This run uses the ASAP7 PDK with modified .lib files. The gates' delay, capacitance and power values were changed, so the results differ from those of the original ASAP7. The other PDK files (.lef, .gds, wire RC) are unchanged.

## config.mk

```make
export PLATFORM = asap7
export DESIGN_NAME = int_issue_queue
export DESIGN_NICKNAME = d
export VERILOG_FILES = /design/src/rtl/cobalt_pkg.sv /design/src/rtl/iq_select.sv /design/src/rtl/int_issue_queue.sv
export SDC_FILE = /design/constraint.sdc
export NUM_CORES = 1
export LEC_CHECK = 0
export BC_NLDM_LIB_FILES = /design/modified/asap7sc7p5t_AO_RVT_FF_nldm_211120.lib /design/modified/asap7sc7p5t_INVBUF_RVT_FF_nldm_220122.lib /design/modified/asap7sc7p5t_OA_RVT_FF_nldm_211120.lib /design/modified/asap7sc7p5t_SIMPLE_RVT_FF_nldm_211120.lib /design/modified/asap7sc7p5t_SEQ_RVT_FF_nldm_220123.lib
export BUFFER_PORTS_ARGS = -buffer_cell BUFx2_ASAP7_75t_R
export CAP_MARGIN = 20
export CORE_ASPECT_RATIO = 1.25
export CORE_MARGIN = 0.75
export CORE_UTILIZATION = 60
export CORNER = BC
export CTS_BUF_LIST = BUFx4_ASAP7_75t_R BUFx8_ASAP7_75t_R
export CTS_CLUSTER_SIZE = 16
export DETAILED_ROUTE_END_ITERATION = 7
export PLACE_DENSITY = 0.79
export SLEW_MARGIN = 20
export SYNTH_ARGS = -nofsm -noshare
export SYNTH_HDL_FRONTEND = slang
export SYNTH_SLANG_ARGS = --single-unit
```

## constraint.sdc

```tcl
# times in ps, capacitances in fF
create_clock -name clk -period 280 [get_ports clk]
set_input_delay 42 -clock clk [delete_from_list [all_inputs] [get_ports clk]]
set_output_delay 42 -clock clk [all_outputs]
set_load 0.5 [all_outputs]
```

## src/rtl/cobalt_pkg.sv

```systemverilog
// Shared integer-pipeline definitions: ALU opcodes, default widths and the
// issue-queue entry layout.
package cobalt_pkg;

    localparam int unsigned OpW      = 4;
    localparam int unsigned DefDataW = 32;
    localparam int unsigned DefTagW  = 6;

    localparam logic [OpW-1:0] OpAdd  = 4'b0000;
    localparam logic [OpW-1:0] OpAddu = 4'b0001;
    localparam logic [OpW-1:0] OpSub  = 4'b0010;
    localparam logic [OpW-1:0] OpSubu = 4'b0011;
    localparam logic [OpW-1:0] OpAnd  = 4'b0100;
    localparam logic [OpW-1:0] OpOr   = 4'b0101;
    localparam logic [OpW-1:0] OpNor  = 4'b0111;
    localparam logic [OpW-1:0] OpSlt  = 4'b1010;
    localparam logic [OpW-1:0] OpSltu = 4'b1011;

    typedef struct packed {
        logic                valid;
        logic [OpW-1:0]      opcode;
        logic [DefDataW-1:0] rs_data;
        logic                rs_valid;
        logic [DefTagW-1:0]  rs_tag;
        logic [DefDataW-1:0] rt_data;
        logic                rt_valid;
        logic [DefTagW-1:0]  rt_tag;
        logic [DefTagW-1:0]  rd_tag;
    } iq_entry_t;

endpackage

```

## src/rtl/iq_select.sv

```systemverilog
// Oldest-ready picker: grants the lowest-index set bit of the ready vector.
module iq_select
    import cobalt_pkg::*;
#(
    parameter int unsigned DEPTH = 4
) (
    input  logic [DEPTH-1:0] ready,
    output logic [DEPTH-1:0] grant,
    output logic             any_ready
);

    always_comb begin
        logic found;
        found = 1'b0;
        grant = '0;
        for (int i = 0; i < DEPTH; i++) begin
            if (ready[i] && !found) begin
                grant[i] = 1'b1;
                found    = 1'b1;
            end
        end
    end

    assign any_ready = |ready;

endmodule

```

## src/rtl/int_issue_queue.sv

```systemverilog
// Integer issue queue: compacting, age-ordered reservation station that snoops
// the CDB for missing operands and issues the oldest ready op to the ALU.
module int_issue_queue
    import cobalt_pkg::*;
#(
    parameter int unsigned DEPTH  = 4,
    parameter int unsigned DATA_W = DefDataW,
    parameter int unsigned TAG_W  = DefTagW,
    parameter int unsigned OP_W   = OpW
) (
    input  logic              clk,
    input  logic              reset,
    input  logic              flush,
    input  logic              disp_valid,
    input  logic [OP_W-1:0]   disp_opcode,
    input  logic [DATA_W-1:0] disp_rsdata,
    input  logic              disp_rsvalid,
    input  logic [TAG_W-1:0]  disp_rstag,
    input  logic [DATA_W-1:0] disp_rtdata,
    input  logic              disp_rtvalid,
    input  logic [TAG_W-1:0]  disp_rttag,
    input  logic [TAG_W-1:0]  disp_rdtag,
    output logic              iq_full,
    input  logic              cdb_valid,
    input  logic [TAG_W-1:0]  cdb_tag,
    input  logic [DATA_W-1:0] cdb_data,
    input  logic              issue_ready,
    output logic              issue_valid,
    output logic [OP_W-1:0]   issue_opcode,
    output logic [DATA_W-1:0] issue_rsdata,
    output logic [DATA_W-1:0] issue_rtdata,
    output logic [TAG_W-1:0]  issue_rdtag
);

    localparam int unsigned CntW = $clog2(DEPTH + 1);

    // Same field order as iq_entry_t, sized by this instance's parameters.
    typedef struct packed {
        logic              valid;
        logic [OP_W-1:0]   opcode;
        logic [DATA_W-1:0] rs_data;
        logic              rs_valid;
        logic [TAG_W-1:0]  rs_tag;
        logic [DATA_W-1:0] rt_data;
        logic              rt_valid;
        logic [TAG_W-1:0]  rt_tag;
        logic [TAG_W-1:0]  rd_tag;
    } entry_t;

    entry_t          entries_q [DEPTH];
    entry_t          entries_d [DEPTH];
    entry_t          woken     [DEPTH];
    entry_t          disp_entry;
    logic [CntW-1:0] count_q, count_d, count_after;
    logic [DEPTH-1:0] ready, grant, shift_mask;
    logic            any_ready, fire, disp_ok;

    always_comb begin
        for (int i = 0; i < DEPTH; i++) begin
            ready[i] = entries_q[i].valid & entries_q[i].rs_valid & entries_q[i].rt_valid;
        end
    end

    iq_select #(
        .DEPTH(DEPTH)
    ) u_select (
        .ready    (ready),
        .grant    (grant),
        .any_ready(any_ready)
    );

    always_comb begin
        issue_valid  = any_ready;
        issue_opcode = '0;
        issue_rsdata = '0;
        issue_rtdata = '0;
        issue_rdtag  = '0;
        for (int i = 0; i < DEPTH; i++) begin
            if (grant[i]) begin
                issue_opcode = entries_q[i].opcode;
                issue_rsdata = entries_q[i].rs_data;
                issue_rtdata = entries_q[i].rt_data;
                issue_rdtag  = entries_q[i].rd_tag;
            end
        end
    end

    assign iq_full     = (count_q == CntW'(DEPTH));
    assign fire        = any_ready & issue_ready;
    assign disp_ok     = disp_valid & ~iq_full;
    assign count_after = count_q - CntW'(fire);
    assign count_d     = count_after + CntW'(disp_ok);

    // CDB wakeup on stored entries, applied before compaction.
    always_comb begin
        for (int i = 0; i < DEPTH; i++) begin
            woken[i] = entries_q[i];
            if (entries_q[i].valid && cdb_valid) begin
                if (!entries_q[i].rs_valid && entries_q[i].rs_tag == cdb_tag) begin
                    woken[i].rs_data  = cdb_data;
                    woken[i].rs_valid = 1'b1;
                end
                if (!entries_q[i].rt_valid && entries_q[i].rt_tag == cdb_tag) begin
                    woken[i].rt_data  = cdb_data;
                    woken[i].rt_valid = 1'b1;
                end
            end
        end
    end

    // Incoming op, with same-cycle CDB bypass for missing sources.
    always_comb begin
        disp_entry.valid    = 1'b1;
        disp_entry.opcode   = disp_opcode;
        disp_entry.rs_data  = disp_rsdata;
        disp_entry.rs_valid = disp_rsvalid;
        disp_entry.rs_tag   = disp_rstag;
        disp_entry.rt_data  = disp_rtdata;
        disp_entry.rt_valid = disp_rtvalid;
        disp_entry.rt_tag   = disp_rttag;
        disp_entry.rd_tag   = disp_rdtag;
        if (cdb_valid && !disp_rsvalid && disp_rstag == cdb_tag) begin
            disp_entry.rs_data  = cdb_data;
            disp_entry.rs_valid = 1'b1;
        end
        if (cdb_valid && !disp_rtvalid && disp_rttag == cdb_tag) begin
            disp_entry.rt_data  = cdb_data;
            disp_entry.rt_valid = 1'b1;
        end
    end

    // Entries at or above the issued slot pull from the slot above.
    always_comb begin
        logic acc;
        acc = 1'b0;
        for (int i = 0; i < DEPTH; i++) begin
            acc           = acc | (fire & grant[i]);
            shift_mask[i] = acc;
        end
    end

    always_comb begin
        for (int i = 0; i < DEPTH - 1; i++) begin
            entries_d[i] = shift_mask[i] ? woken[i+1] : woken[i];
        end
        entries_d[DEPTH-1] = shift_mask[DEPTH-1] ? '0 : woken[DEPTH-1];
        if (disp_ok) begin
            for (int i = 0; i < DEPTH; i++) begin
                if (CntW'(i) == count_after) begin
                    entries_d[i] = disp_entry;
                end
            end
        end
    end

    always_ff @(posedge clk) begin
        if (reset || flush) begin
            for (int i = 0; i < DEPTH; i++) begin
                entries_q[i] <= '0;
            end
            count_q <= '0;
        end else begin
            for (int i = 0; i < DEPTH; i++) begin
                entries_q[i] <= entries_d[i];
            end
            count_q <= count_d;
        end
    end

endmodule

```

## asap7_excerpts/config.mk

```make
# Excerpt of asap7/config.mk
# A value set with ?= is a default, which the design's own settings replace.
export DONT_USE_CELLS          = *x1p*_ASAP7* *xp*_ASAP7*
export DONT_USE_CELLS          += SDF* ICG*
export MIN_ROUTING_LAYER       ?= M2
export MIN_CLK_ROUTING_LAYER   ?= M4
export MAX_ROUTING_LAYER       ?= M7
```

## asap7_excerpts/tech.lef

```lef
# Excerpt of asap7/lef/asap7_tech_1x_201209.lef
LAYER M1
  TYPE ROUTING ;
  DIRECTION VERTICAL ;
  PITCH 0.036 ;
  WIDTH 0.018 ;
END M1
LAYER M2
  TYPE ROUTING ;
  DIRECTION HORIZONTAL ;
  WIDTH 0.018 ;
  PITCH 0.045 0.036 ;
END M2
LAYER M3
  TYPE ROUTING ;
  DIRECTION VERTICAL ;
  PITCH 0.036 ;
  WIDTH 0.018 ;
END M3
LAYER M4
  TYPE ROUTING ;
  DIRECTION HORIZONTAL ;
  PITCH 0.048 ;
  WIDTH 0.024 ;
END M4
LAYER M5
  TYPE ROUTING ;
  DIRECTION VERTICAL ;
  PITCH 0.048 ;
  WIDTH 0.024 ;
END M5
LAYER M6
  TYPE ROUTING ;
  DIRECTION HORIZONTAL ;
  PITCH 0.064 ;
  WIDTH 0.032 ;
END M6
LAYER M7
  TYPE ROUTING ;
  DIRECTION VERTICAL ;
  PITCH 0.064 ;
  WIDTH 0.032 ;
  TYPE ROUTING ;
  DIRECTION VERTICAL ;
END M7
# Excerpt of asap7/lef/asap7sc7p5t_28_R_1x_220121a.lef
SITE asap7sc7p5t
  CLASS CORE ;
  SIZE 0.054 BY 0.270 ;
END asap7sc7p5t
```

## asap7_excerpts/setRC.tcl

```tcl
# Excerpt of asap7/setRC.tcl
# kohm/um and fF/um, for estimates until the routed wires are extracted.
set_layer_rc -layer M2 -resistance 4.62311E-02 -capacitance 1.84542E-01
set_layer_rc -layer M3 -resistance 3.63251E-02 -capacitance 1.53955E-01
set_layer_rc -layer M4 -resistance 2.03083E-02 -capacitance 1.89434E-01
set_layer_rc -layer M5 -resistance 1.93005E-02 -capacitance 1.71593E-01
set_layer_rc -layer M6 -resistance 1.18619E-02 -capacitance 1.76146E-01
set_layer_rc -layer M7 -resistance 1.25311E-02 -capacitance 1.47030E-01
set_wire_rc -signal -resistance 3.23151E-02 -capacitance 1.73323E-01
set_wire_rc -clock -resistance 5.13971E-02 -capacitance 1.44549E-01
```

## asap7_excerpts/modified/cells.lib

```liberty
/* Modified .lib (not the original ASAP7 values) */
/* An excerpt, not the whole library; the values are the modified ones that the flow read. Cells:
   for some kinds of gate, the type with the most total area after synthesis. Some cells of the
   worst setup path after layout are included. Some of that path's arcs have their delay table, with
   only the index points near the path's slews and loads. The other tables are samples, cut to their
   first index points. All files have the units and conditions of the first. Other cells, attributes
   and tables are omitted. */
/* /design/modified/asap7sc7p5t_AO_RVT_FF_nldm_211120.lib (modified) */
library (asap7sc7p5t_AO_RVT_FF_nldm_211120) {
  delay_model : table_lookup;
  capacitive_load_unit (1,ff);
  leakage_power_unit : "1pW";
  time_unit : "1ps";
  voltage_unit : "1V";
  input_threshold_pct_fall : 50;
  input_threshold_pct_rise : 50;
  nom_voltage : 0.77;
  output_threshold_pct_fall : 50;
  output_threshold_pct_rise : 50;
  slew_lower_threshold_pct_fall : 10;
  slew_lower_threshold_pct_rise : 10;
  slew_upper_threshold_pct_fall : 90;
  slew_upper_threshold_pct_rise : 90;
  lu_table_template (delay_template_7x7_x1) {
    variable_1 : input_net_transition;
    variable_2 : total_output_net_capacitance;
  }
  cell (AO21x1_ASAP7_75t_R) {
    area : 0.08748;
    leakage_power () {
      value : 41.0076;
    }
    pin (Y) {
      direction : output;
      function : "(A1 * A2) + (B)";
      timing () {
        related_pin : "A1";
        timing_sense : positive_unate;
        timing_type : combinational;
        cell_rise (delay_template_7x7_x1) {
          index_1 ("5, 10, 20");
          index_2 ("0.72, 1.44, 2.88");
          values ( \
            "13.9052, 16.4704, 21.0651", \
            "14.8953, 17.4647, 22.0533", \
            "16.5346, 19.151, 23.7884" \
          );
        }
      }
    }
    pin (A1) {
      direction : input;
      capacitance : 0.533207;
    }
    pin (A2) {
      direction : input;
      capacitance : 0.545389;
    }
    pin (B) {
      direction : input;
      capacitance : 0.545638;
    }
  }
}
/* /design/modified/asap7sc7p5t_INVBUF_RVT_FF_nldm_220122.lib (modified) */
library (asap7sc7p5t_INVBUF_RVT_FF_nldm_211120) {
  lu_table_template (delay_template_7x7_x1) {
    variable_1 : input_net_transition;
    variable_2 : total_output_net_capacitance;
  }
  power_lut_template (power_template_7x7_x1) {
    variable_1 : input_transition_time;
    variable_2 : total_output_net_capacitance;
  }
  cell (BUFx2_ASAP7_75t_R) {
    area : 0.0729;
    leakage_power () {
      value : 80.0203;
    }
    pin (Y) {
      direction : output;
      function : "A";
      timing () {
        related_pin : "A";
        timing_sense : positive_unate;
        timing_type : combinational;
        cell_rise (delay_template_7x7_x1) {
          index_1 ("10, 20");
          index_2 ("1.44, 2.88");
          values ( \
            "16.2437, 18.8505", \
            "19.3317, 21.9222" \
          );
        }
      }
      internal_power () {
        related_pin : "A";
        rise_power (power_template_7x7_x1) {
          index_1 ("5, 10, 20");
          index_2 ("1.44, 2.88");
          values ( \
            "0.250091, 0.261504", \
            "0.242605, 0.252543", \
            "0.236249, 0.243192" \
          );
        }
      }
    }
    pin (A) {
      direction : input;
      capacitance : 0.41547;
    }
  }
  cell (INVx1_ASAP7_75t_R) {
    area : 0.04374;
    leakage_power () {
      value : 25.1145;
    }
    pin (Y) {
      direction : output;
      function : "!A";
      timing () {
        related_pin : "A";
        timing_sense : negative_unate;
        timing_type : combinational;
        cell_rise (delay_template_7x7_x1) {
          index_1 ("5, 10, 20");
          index_2 ("0.72, 1.44");
          values ( \
            "4.53029, 6.25288", \
            "5.8195, 7.71972", \
            "7.64398, 10.168" \
          );
        }
      }
    }
    pin (A) {
      direction : input;
      capacitance : 0.50595;
    }
  }
}
/* /design/modified/asap7sc7p5t_OA_RVT_FF_nldm_211120.lib (modified) */
library (asap7sc7p5t_OA_RVT_FF_nldm_211120) {
  lu_table_template (delay_template_7x7_x1) {
    variable_1 : input_net_transition;
    variable_2 : total_output_net_capacitance;
  }
  power_lut_template (power_template_7x7_x1) {
    variable_1 : input_transition_time;
    variable_2 : total_output_net_capacitance;
  }
  cell (OA211x2_ASAP7_75t_R) {
    area : 0.11664;
    leakage_power () {
      value : 54.935;
    }
    pin (Y) {
      direction : output;
      function : "(A1 * B * C) + (A2 * B * C)";
      internal_power () {
        related_pin : "C";
        when : "(!A1 * A2 * B)";
        rise_power (power_template_7x7_x1) {
          index_1 ("5, 10");
          index_2 ("1.44, 2.88, 5.76");
          values ( \
            "0.316851, 0.325134, 0.337883", \
            "0.313913, 0.321915, 0.334774" \
          );
        }
      }
    }
    pin (A1) {
      direction : input;
      capacitance : 0.465403;
    }
    pin (A2) {
      direction : input;
      capacitance : 0.49056;
    }
    pin (B) {
      direction : input;
      capacitance : 0.375835;
    }
    pin (C) {
      direction : input;
      capacitance : 0.384644;
    }
  }
  cell (OAI21x1_ASAP7_75t_R) {
    area : 0.11664;
    pin (Y) {
      direction : output;
      function : "(!A1 * !A2) + (!B)";
      timing () {
        related_pin : "A2";
        timing_sense : negative_unate;
        timing_type : combinational;
        cell_rise (delay_template_7x7_x1) {
          index_1 ("20, 40");
          index_2 ("1.44, 2.88");
          values ( \
            "7.93464, 10.4215", \
            "9.87424, 12.7556" \
          );
        }
      }
    }
    pin (A1) {
      direction : input;
      capacitance : 1.06572;
    }
    pin (A2) {
      direction : input;
      capacitance : 0.927871;
    }
    pin (B) {
      direction : input;
      capacitance : 1.18585;
    }
  }
}
/* /design/modified/asap7sc7p5t_SIMPLE_RVT_FF_nldm_211120.lib (modified) */
library (asap7sc7p5t_SIMPLE_RVT_FF_nldm_250407) {
  lu_table_template (delay_template_7x7) {
    variable_1 : input_net_transition;
    variable_2 : total_output_net_capacitance;
  }
  cell (AND3x1_ASAP7_75t_R) {
    area : 0.08748;
    cell_leakage_power : 38.6894;
    leakage_power () {
      value : 38.6894;
    }
    pin (Y) {
      direction : output;
      function : "(A * B * C)";
      timing () {
        related_pin : "A";
        timing_sense : positive_unate;
        timing_type : combinational;
        cell_rise (delay_template_7x7) {
          index_1 ("5, 10");
          index_2 ("0.72, 1.44, 2.88");
          values ( \
            "9.78098, 11.3706, 14.0851", \
            "10.5607, 12.1416, 14.8518" \
          );
        }
      }
    }
    pin (A) {
      direction : input;
      capacitance : 0.535724;
    }
    pin (B) {
      direction : input;
      capacitance : 0.502207;
    }
    pin (C) {
      direction : input;
      capacitance : 0.529242;
    }
  }
  cell (NAND2x1_ASAP7_75t_R) {
    area : 0.08748;
    cell_leakage_power : 48.9253;
    leakage_power () {
      value : 48.9253;
    }
    pin (Y) {
      direction : output;
      function : "(!A) + (!B)";
      timing () {
        related_pin : "A";
        timing_sense : negative_unate;
        timing_type : combinational;
        cell_fall (delay_template_7x7) {
          index_1 ("10, 20");
          index_2 ("1.44, 2.88");
          values ( \
            "5.07903, 6.92292", \
            "5.92239, 8.02702" \
          );
        }
      }
    }
    pin (A) {
      direction : input;
      capacitance : 0.776866;
    }
    pin (B) {
      direction : input;
      capacitance : 0.777996;
    }
  }
  cell (NOR2x1_ASAP7_75t_R) {
    area : 0.08748;
    cell_leakage_power : 23.3952;
    leakage_power () {
      value : 23.3952;
    }
    pin (Y) {
      direction : output;
      function : "(!A * !B)";
      timing () {
        related_pin : "A";
        timing_sense : negative_unate;
        timing_type : combinational;
        cell_rise (delay_template_7x7) {
          index_1 ("5, 10, 20");
          index_2 ("0.72, 1.44, 2.88");
          values ( \
            "4.25595, 5.44087, 7.75843", \
            "5.02041, 6.24315, 8.57231", \
            "6.00528, 7.46313, 10.0512" \
          );
        }
      }
    }
    pin (A) {
      direction : input;
      capacitance : 1.04586;
    }
    pin (B) {
      direction : input;
      capacitance : 1.06002;
    }
  }
  cell (OR3x1_ASAP7_75t_R) {
    area : 0.08748;
    cell_leakage_power : 36.4034;
    leakage_power () {
      value : 36.4034;
    }
    pin (Y) {
      direction : output;
      function : "(A) + (B) + (C)";
    }
    pin (A) {
      direction : input;
      capacitance : 0.575252;
    }
    pin (B) {
      direction : input;
      capacitance : 0.539605;
    }
    pin (C) {
      direction : input;
      capacitance : 0.568716;
    }
  }
  cell (OR4x2_ASAP7_75t_R) {
    area : 0.11664;
    pin (Y) {
      direction : output;
      function : "(A) + (B) + (C) + (D)";
      timing () {
        related_pin : "B";
        timing_sense : positive_unate;
        timing_type : combinational;
        cell_fall (delay_template_7x7) {
          index_1 ("5, 10");
          index_2 ("2.88, 5.76");
          values ( \
            "28.1781, 32.6397", \
            "28.9875, 33.4469" \
          );
        }
      }
    }
    pin (A) {
      direction : input;
      capacitance : 0.578119;
    }
    pin (B) {
      direction : input;
      capacitance : 0.540294;
    }
    pin (C) {
      direction : input;
      capacitance : 0.538281;
    }
    pin (D) {
      direction : input;
      capacitance : 0.554149;
    }
  }
  cell (XOR2x2_ASAP7_75t_R) {
    area : 0.16038;
    cell_leakage_power : 78.86;
    leakage_power () {
      value : 78.86;
    }
    pin (Y) {
      direction : output;
      function : "(A * !B) + (!A * B)";
      timing () {
        related_pin : "A";
        timing_sense : non_unate;
        timing_type : combinational;
        cell_rise (delay_template_7x7) {
          index_1 ("5, 10");
          index_2 ("1.44, 2.88, 5.76");
          values ( \
            "26.9915, 30.0124, 35.1547", \
            "28.7061, 31.7317, 36.873" \
          );
        }
      }
    }
    pin (A) {
      direction : input;
      capacitance : 0.955993;
    }
    pin (B) {
      direction : input;
      capacitance : 1.03847;
    }
  }
}
/* /design/modified/asap7sc7p5t_SEQ_RVT_FF_nldm_220123.lib (modified) */
library (asap7sc7p5t_SEQ_RVT_FF_nldm_220123) {
  lu_table_template (delay_template_7x7) {
    variable_1 : input_net_transition;
    variable_2 : total_output_net_capacitance;
  }
  power_lut_template (passive_power_template_7x1) {
    variable_1 : input_transition_time;
  }
  cell (DFFHQNx1_ASAP7_75t_R) {
    area : 0.2916;
    leakage_power () {
      value : 105.489;
    }
    pin (QN) {
      direction : output;
      function : "IQN";
    }
    pin (CLK) {
      direction : input;
      capacitance : 0.459369;
      internal_power () {
        when : "(!D * !QN)";
        fall_power (passive_power_template_7x1) {
          index_1 ("5, 10, 20");
          values ( \
            "0.642345, 0.63716, 0.632546" \
          );
        }
      }
    }
    pin (D) {
      direction : input;
      capacitance : 0.546788;
    }
    ff (IQN,IQNN) {
      clocked_on : "CLK";
      next_state : "!D";
    }
  }
  cell (DFFHQNx2_ASAP7_75t_R) {
    area : 0.30618;
    pin (QN) {
      direction : output;
      function : "IQN";
      timing () {
        related_pin : "CLK";
        timing_sense : non_unate;
        timing_type : rising_edge;
        cell_rise (delay_template_7x7) {
          index_1 ("10, 20");
          index_2 ("2.88, 5.76");
          values ( \
            "33.1456, 37.7073", \
            "35.0602, 39.6035" \
          );
        }
      }
    }
    pin (CLK) {
      direction : input;
      capacitance : 0.459324;
    }
    pin (D) {
      direction : input;
      capacitance : 0.546967;
    }
    ff (IQN,IQNN) {
      clocked_on : "CLK";
      next_state : "!D";
    }
  }
}
```

The following results are with the modified .lib, not the original.
* Word level (Yosys, flattened, before mapping)
Memories as Yosys holds them, arrays and structs flattened.
Cells that the tools add are included.
** Cells by class
- Add/subtract/negate cells :: 2
- Shift-type cells :: 0
- Multiply operators :: 0
- Muxes and demuxes :: 56
- Bitwise logic cells :: 22
- $lt $le $gt $ge :: 0
- Equal/unequal tests :: 14
- Divide/modulo/power cells :: 0
- Reduce and logical (&&, ||, !) cells :: 35
** Operators with widths (number)
- two-way mux 89 bit :: 12
- two-way mux 33 bit :: 18
- two-way mux 356 bit :: 1
- two-way mux 32 bit :: 8
- == test 6 bit :: 10
- two-way mux 6 bit :: 4
- logical AND 1 bit :: 19
- two-way mux 4 bit :: 4
- AND 1 bit :: 14
- logical NOT 1 bit :: 13
- two-way mux 1 bit :: 9
- bitwise OR 1 bit :: 7
- == test 2 x 3 -> 1 bit (first input constant) :: 2
- OR reduction 4 bit :: 1
- adder 3 x 1 -> 3 bit :: 1
- == test 1 x 3 -> 1 bit (first input constant) :: 1
- == test 3 bit (second input constant) :: 1
- logical NOT 3 bit :: 1
- subtractor 3 x 1 -> 3 bit :: 1
- logical OR 1 bit :: 1
- inverter 1 bit :: 1
** Storage, ports and cells
- Memory bits (read-only) :: 0
- Input port bits :: 132
- Output and inout port bits :: 76
- Memories kept :: 1
- Bits in latches :: 0
- Flip-flop bits (word level) :: 3
- RAM bits :: 356
** Memories
- entries_q :: depth 4, bits a word 89, rd ports 4, clocked after Yosys merged registers in 0, write ports 4, line int_issue_queue.sv:50 : entry_t entries_q [DEPTH];

* Longest topological paths before layout
An unclocked memory read counts as a cell.
- Depth in word-level cells :: 19
- Depth in mapped cells :: 12
- Depth with buffers taken out :: 6

* By module
From an unflattened synthesis, not the netlist that was laid out.
** Unflattened totals
- Cells, all modules :: 2890
- Area, all modules :: 343.242 um^2
** By module, submodules not included
- int_issue_queue :: cells an instance 2882, area an instance 342.630 um^2, times used 1
- iq_select :: cells an instance 8, area an instance 0.612 um^2, times used 1

* Worst setup path after synthesis
Ideal clock, no wire load.
- Kind :: input port to flip-flop
- Start point :: input cdb_tag[3]
- End point :: memory entries_q[3][13] (netlist bit)
- Slack :: 40.6 ps
- Cell stages on the path :: 10
- Setup time :: 11.1 ps
- Arrival time :: 228.3 ps
- Data required time :: 268.9 ps
- Buffers on the path :: 5
- Cell sequence :: BUFx3 > XOR2x2 > AND3x1 > AND3x1 > BUFx2 > BUFx3 > BUFx2 > AO21x1 > OA211x2 > BUFx2
** RTL lines
- start, declared :: line int_issue_queue.sv:25 : input logic [TAG_W-1:0] cdb_tag,
- end, declared :: line int_issue_queue.sv:50

* The excerpt's cells in the synthesized netlist
** Instances and area
- DFFHQNx1 :: number 359, total area 104.684 um^2
- BUFx2 :: number 433, total area 31.566 um^2
- OA211x2 :: number 265, total area 30.910 um^2
- NOR2x1 :: number 229, total area 20.033 um^2
- NAND2x1 :: number 210, total area 18.371 um^2
- AND3x1 :: number 180, total area 15.746 um^2
- AO21x1 :: number 160, total area 13.997 um^2
- OAI21x1 :: number 76, total area 8.865 um^2
- XOR2x2 :: number 55, total area 8.821 um^2
- INVx1 :: number 191, total area 8.354 um^2
- OR3x1 :: number 42, total area 3.674 um^2
- other types (27) :: number 772, total area 102.293 um^2
- total :: number 2972, total area 367.314 um^2

* Worst setup path after layout, arc by arc
With extracted wires. A load is pins plus wire; the timer also models wire resistance, so a delay can differ from the table's value at that load.
** Launch
- Kind :: flip-flop to output port
- Clock arrival at the launching flip-flop :: 72.0 ps
** Arcs
- DFFHQNx2 :: timing arc CLK->QN, edges rise->rise, input wire delay 0.0 ps, slew at the input 12.2 ps, fanout 6, load capacitance 4.60 fF, arc delay 36.0 ps
- OR3x2 :: timing arc B->Y, edges rise->rise, input wire delay 0.7 ps, slew at the input 19.9 ps, fanout 4, load capacitance 4.13 fF, arc delay 17.0 ps
- NAND2x1 :: timing arc A->Y, edges rise->fall, input wire delay 0.1 ps, slew at the input 13.4 ps, fanout 2, load capacitance 1.53 fF, arc delay 5.4 ps
- OR4x2 :: timing arc B->Y, edges fall->fall, input wire delay 0.1 ps, slew at the input 6.6 ps, fanout 3, load capacitance 3.05 fF, arc delay 28.6 ps
- BUFx6f :: timing arc A->Y, edges fall->fall, input wire delay 0.2 ps, slew at the input 14.1 ps, fanout 3, load capacitance 5.12 fF, arc delay 17.3 ps
- BUFx4f :: timing arc A->Y, edges fall->fall, input wire delay 1.8 ps, slew at the input 11.2 ps, fanout 11, load capacitance 14.22 fF, arc delay 23.9 ps
- OAI21x1 :: timing arc A2->Y, edges fall->rise, input wire delay 2.3 ps, slew at the input 26.9 ps, fanout 1, load capacitance 1.60 fF, arc delay 8.9 ps
- BUFx2 :: timing arc A->Y, edges rise->rise, input wire delay 0.2 ps, slew at the input 11.3 ps, fanout 1, load capacitance 0.78 fF, arc delay 15.4 ps
** End of the path
- Arrival time :: 230.0 ps
- Data required time :: 238.0 ps
- Slack :: 8.0 ps

The following results are with the modified .lib, not the original.
==> summary.txt <==
Outcome
  – Status: complete, no violations

Logic synthesis
  – Post-Synthesis Cells: 2972
  – Simple-Gate Fraction of Synth Area: 0.190
  – Post-synthesis xor/xnor area fraction: 0.0297
  – Post-synthesis compound-gate area fraction: 0.372
  – Main combinational cell family by area after synthesis: compound AO/OA/AOI/OAI gates
  – Synthesized area: 367 um^2
  – Register area share after synthesis: 0.285
  – Count of different cell masters after synthesis: 38
  – Yosys warns: 1
  – Yosys reg bits: 359
  – Post-Syn Area per Cell: 0.124 um^2
  – Adder-cell share of the synthesized area: 0
  – Mapped Nets: 3104

Route
  – Remaining antenna violation count: 0
  – # DRC: 0
  – WL/cell: 3.32 um
  – 1st-iter DRT viols: 741
  – Vias per cell: 9.50
  – Detailed-route via count: 30100
  – WL final: 10500 um
  – Drt first pass iters: 5

STA
  – RSZ-0062 raised after global routing: false
  – PnR worst setup slack: 7.96 ps
  – Tcrit/Tclk final: 0.972
  – Setup TNS: 0 ps
  – Final setup fails: 0
  – Top achievable clock speed: 3680 MHz
  – Least-Margin Pin Slew: 140 ps
  – Final hold violation count: 0
  – Crit path time final: 272 ps
  – Slew Limit Fails: 0
  – Clk_skew: 3.58 ps
  – Relative slew slack: 0.562

Final layout
  – Core Util, Final: 0.629
  – N_diodes: 0
  – Final net count: 3053
  – Ratio of cells with drive above 1 in the final layout: 0.448
  – Fillers: 2976
  – Area Overhead vs Synth: 4.21%
  – Post-route cell area: 383 um^2

Global routing
  – Vias in the first global route: 27200
  – Largest net degree at the start of global routing: 67
  – GRT M2 Usage: 0.386
  – M4 GRT Util: 0.0462
  – GR Util M3: 0.375
  – Gr usage total: 0.176
  – First-pass GRT wire length: 15400 um
  – Global route hottest layer: M2
  – GR Overflow Total: 0

Die
  – Die width: 23.6 um
  – Io pins: 208
  – Die height: 29.2 um
  – Core Box Area: 608 um^2
  – Initial Utilization: 0.604
  – Die area: 689 um^2
  – FP Rows: 102

Power and ir drop
  – VDD IR max: 7.25 mV
  – LEAKAGE: 0.173 uW
  – Pwr dens: 10900 nW/um^2
  – Tot Pwr: 4150 uW

CTS
  – CTS tree: done
  – Max Buffers Root-to-Sink: 3
  – Clock Tree Root: BUFx8
  – Clock latency at the later pin of the worst-skew pair: 72 ps
  – Reg clk slew, reported paths: 13 ps
  – Number of clock sinks: 359
  – H-Tree Depth: 2
  – CTS Buf Count: 51

Placement
  – Area after DPL: 364 um^2
  – Dpl ws: 30.2 ps
  – Post-DP HPWL: 6550 um
  – Gpl congestion: 0.590
  – Port Buf Inserts: 207

Critical path
  – R2R depth: 7
  – Crit start category: flip-flop
  – Arr. time, crit path: 230 ps
  – R2R Setup Slk: 23 ps
  – Worst Path Max Fanout: 11
  – Crit end category: output port
  – R2r endpoint: entries_q[2][87]$_SDFF_PP0_
  – Crit Path Category: flip-flop to output port
  – Worst EP required: 238 ps
  – Reg2Reg Launch Point: entries_q[0][88]$_SDFF_PP0_

Run
  – Max_cap viols: 0

Worst hold path
  – Hold crit path type: input port to flip-flop
  – Worst hold stages: 4
  – Hold path startpoint: disp_rtdata[13]
  – Hold Path Sink: entries_q[0][26]$_SDFF_PP0_
## where the power goes
group | internal (uW) | switching [uW]
registers | 1740 | 23.1
clock network | 1180 | 689
logic | 253 | 271
## per-stage QoR
step | hold WS [ps] | std cells
CTS | 0.105 | 3154
global placement | 33.6 | 3005
floorplan | 32.8 | 2972
finish | 3.91 | 3164
global route | 0.545 | 3164
detailed placement | 33.8 | 3005
## layout by cell type, fill, tap and decap left out, types with 3 or more instances in the layout
cell / count
AND2x2: 60
AND3x1: 178
AND4x1: 13
AND5x1: 7
AO21x1: 160
AO222x2: 32
AO31x2: 3
AOI211x1: 33
AOI21x1: 39
BUFx12f: 4
BUFx2: 261
BUFx3: 54
BUFx4: 24
BUFx4f: 4
BUFx6f: 57
BUFx8: 53
DFFHQNx1: 354
DFFHQNx2: 5
INVx1: 191
INVx2: 14
NAND2x1: 210
NOR2x1: 228
OA211x2: 265
OA21x2: 238
OA222x2: 75
OA22x2: 32
OA31x2: 64
OAI21x1: 76
OAI22x1: 64
OR3x1: 41
OR4x1: 33
XNOR2x2: 12
XOR2x2: 55
## cells in the mapped netlist, drive strengths merged
| cell | instances | share of area |
|---|---|---|
| OR4 | 35 | 0.0097 |
| NAND3 | 2 | 0.00087 |
| OAI22 | 64 | 0.025 |
| AO32 | 1 | 0.00032 |
| OR3 | 42 | 0.010 |
| OA222 | 75 | 0.036 |
| OR2 | 3 | 0.00071 |
| AND5 | 7 | 0.0022 |
| AO21 | 160 | 0.038 |
| OA33 | 2 | 0.00079 |
| AO211 | 1 | 0.00064 |
| AND2 | 60 | 0.014 |
| INV | 191 | 0.023 |
| AND3 | 180 | 0.043 |
| NAND2 | 210 | 0.050 |
| XOR2 | 55 | 0.024 |
| AOI211 | 33 | 0.016 |
| DFFHQN | 359 | 0.28 |
| AO31 | 3 | 0.0019 |
| OA21 | 238 | 0.066 |
| OA211 | 265 | 0.084 |
| XNOR2 | 13 | 0.0057 |
| BUF | 484 | 0.10 |
| AO222 | 32 | 0.015 |
| OA22 | 32 | 0.013 |
| OR5 | 1 | 0.00032 |
| AO221 | 1 | 0.00040 |
| OAI21 | 76 | 0.024 |
| OA31 | 64 | 0.038 |
| AND4 | 13 | 0.0036 |
| NOR3 | 2 | 0.00087 |
| AOI21 | 39 | 0.012 |
| NOR2 | 229 | 0.055 |
## cell type report
type                            count  area [um^2]  share of cell area
Sequential cell                   359          105               0.274
Clock buffer                       77         11.7              0.0306
Tap cell                          204         5.95              0.0155
Inverter                          191         8.35              0.0218
Timing Repair Buffer              380         33.6              0.0877
Clock inverter                     15        0.889             0.00232
Multi-Input combinational cell   1938          218               0.568
## worst max-delay path, stage by stage, from the launching register on
cell	delay, ps
DFFHQNx2	36
OR3x2	17
NAND2x1	5
OR4x2	29
BUFx6f	17
BUFx4f	24
OAI21x1	9
BUFx2	15
## what timing repair did
item                                    in CTS  in global routing
resized for setup                           17                  5
setup buffers                                3                 10
hold endpoints to repair                   122                  0
pin swaps                                    2                  2
hold buffers                                54                  0
endpoints found under the setup margin      74                 71
## kinds of logic after synthesis
| logic type | after synthesis |
|---|---|
| and+or+nand+nor | 784 |
| AOI/OAI and AO/OA | 1086 |
| DFF | 359 |
| buffers and inverters | 675 |
| xor gates and xnor gates | 68 |
## worst max-delay path by stage
stage	from	endpoint	slack, ps
3_5_place_dp	cdb_tag[2]	entries_q[2][17]$_SDFF_PP0_	30
3_3_place_gp	cdb_tag[5]	entries_q[2][81]$_SDFF_PP0_	33
4_1_cts	entries_q[0][12]$_SDFF_PP0_	issue_rtdata[22]	0.09
6_report	entries_q[2][12]$_SDFF_PP0_	issue_rtdata[23]	8
5_1_grt	entries_q[2][12]$_SDFF_PP0_	issue_rdtag[3]	1
2_1_floorplan	cdb_tag[3]	entries_q[3][13]$_SDFF_PP0_	41
## state kept, by name, indices dropped and copies added (netlist names)
register   count
entries_q    356
count_q        3
## routing by layer
metal	wire length (um)	up-vias	part of all wire
M2	3040	16100	0.29
M4	1720	424	0.16
M1	-	10400	-
M5	464	6	0.044
M7	9	-	0.00086
M3	5280	3120	0.50
M6	5	2	0.00048
Power figures use the tool's default switching activity.
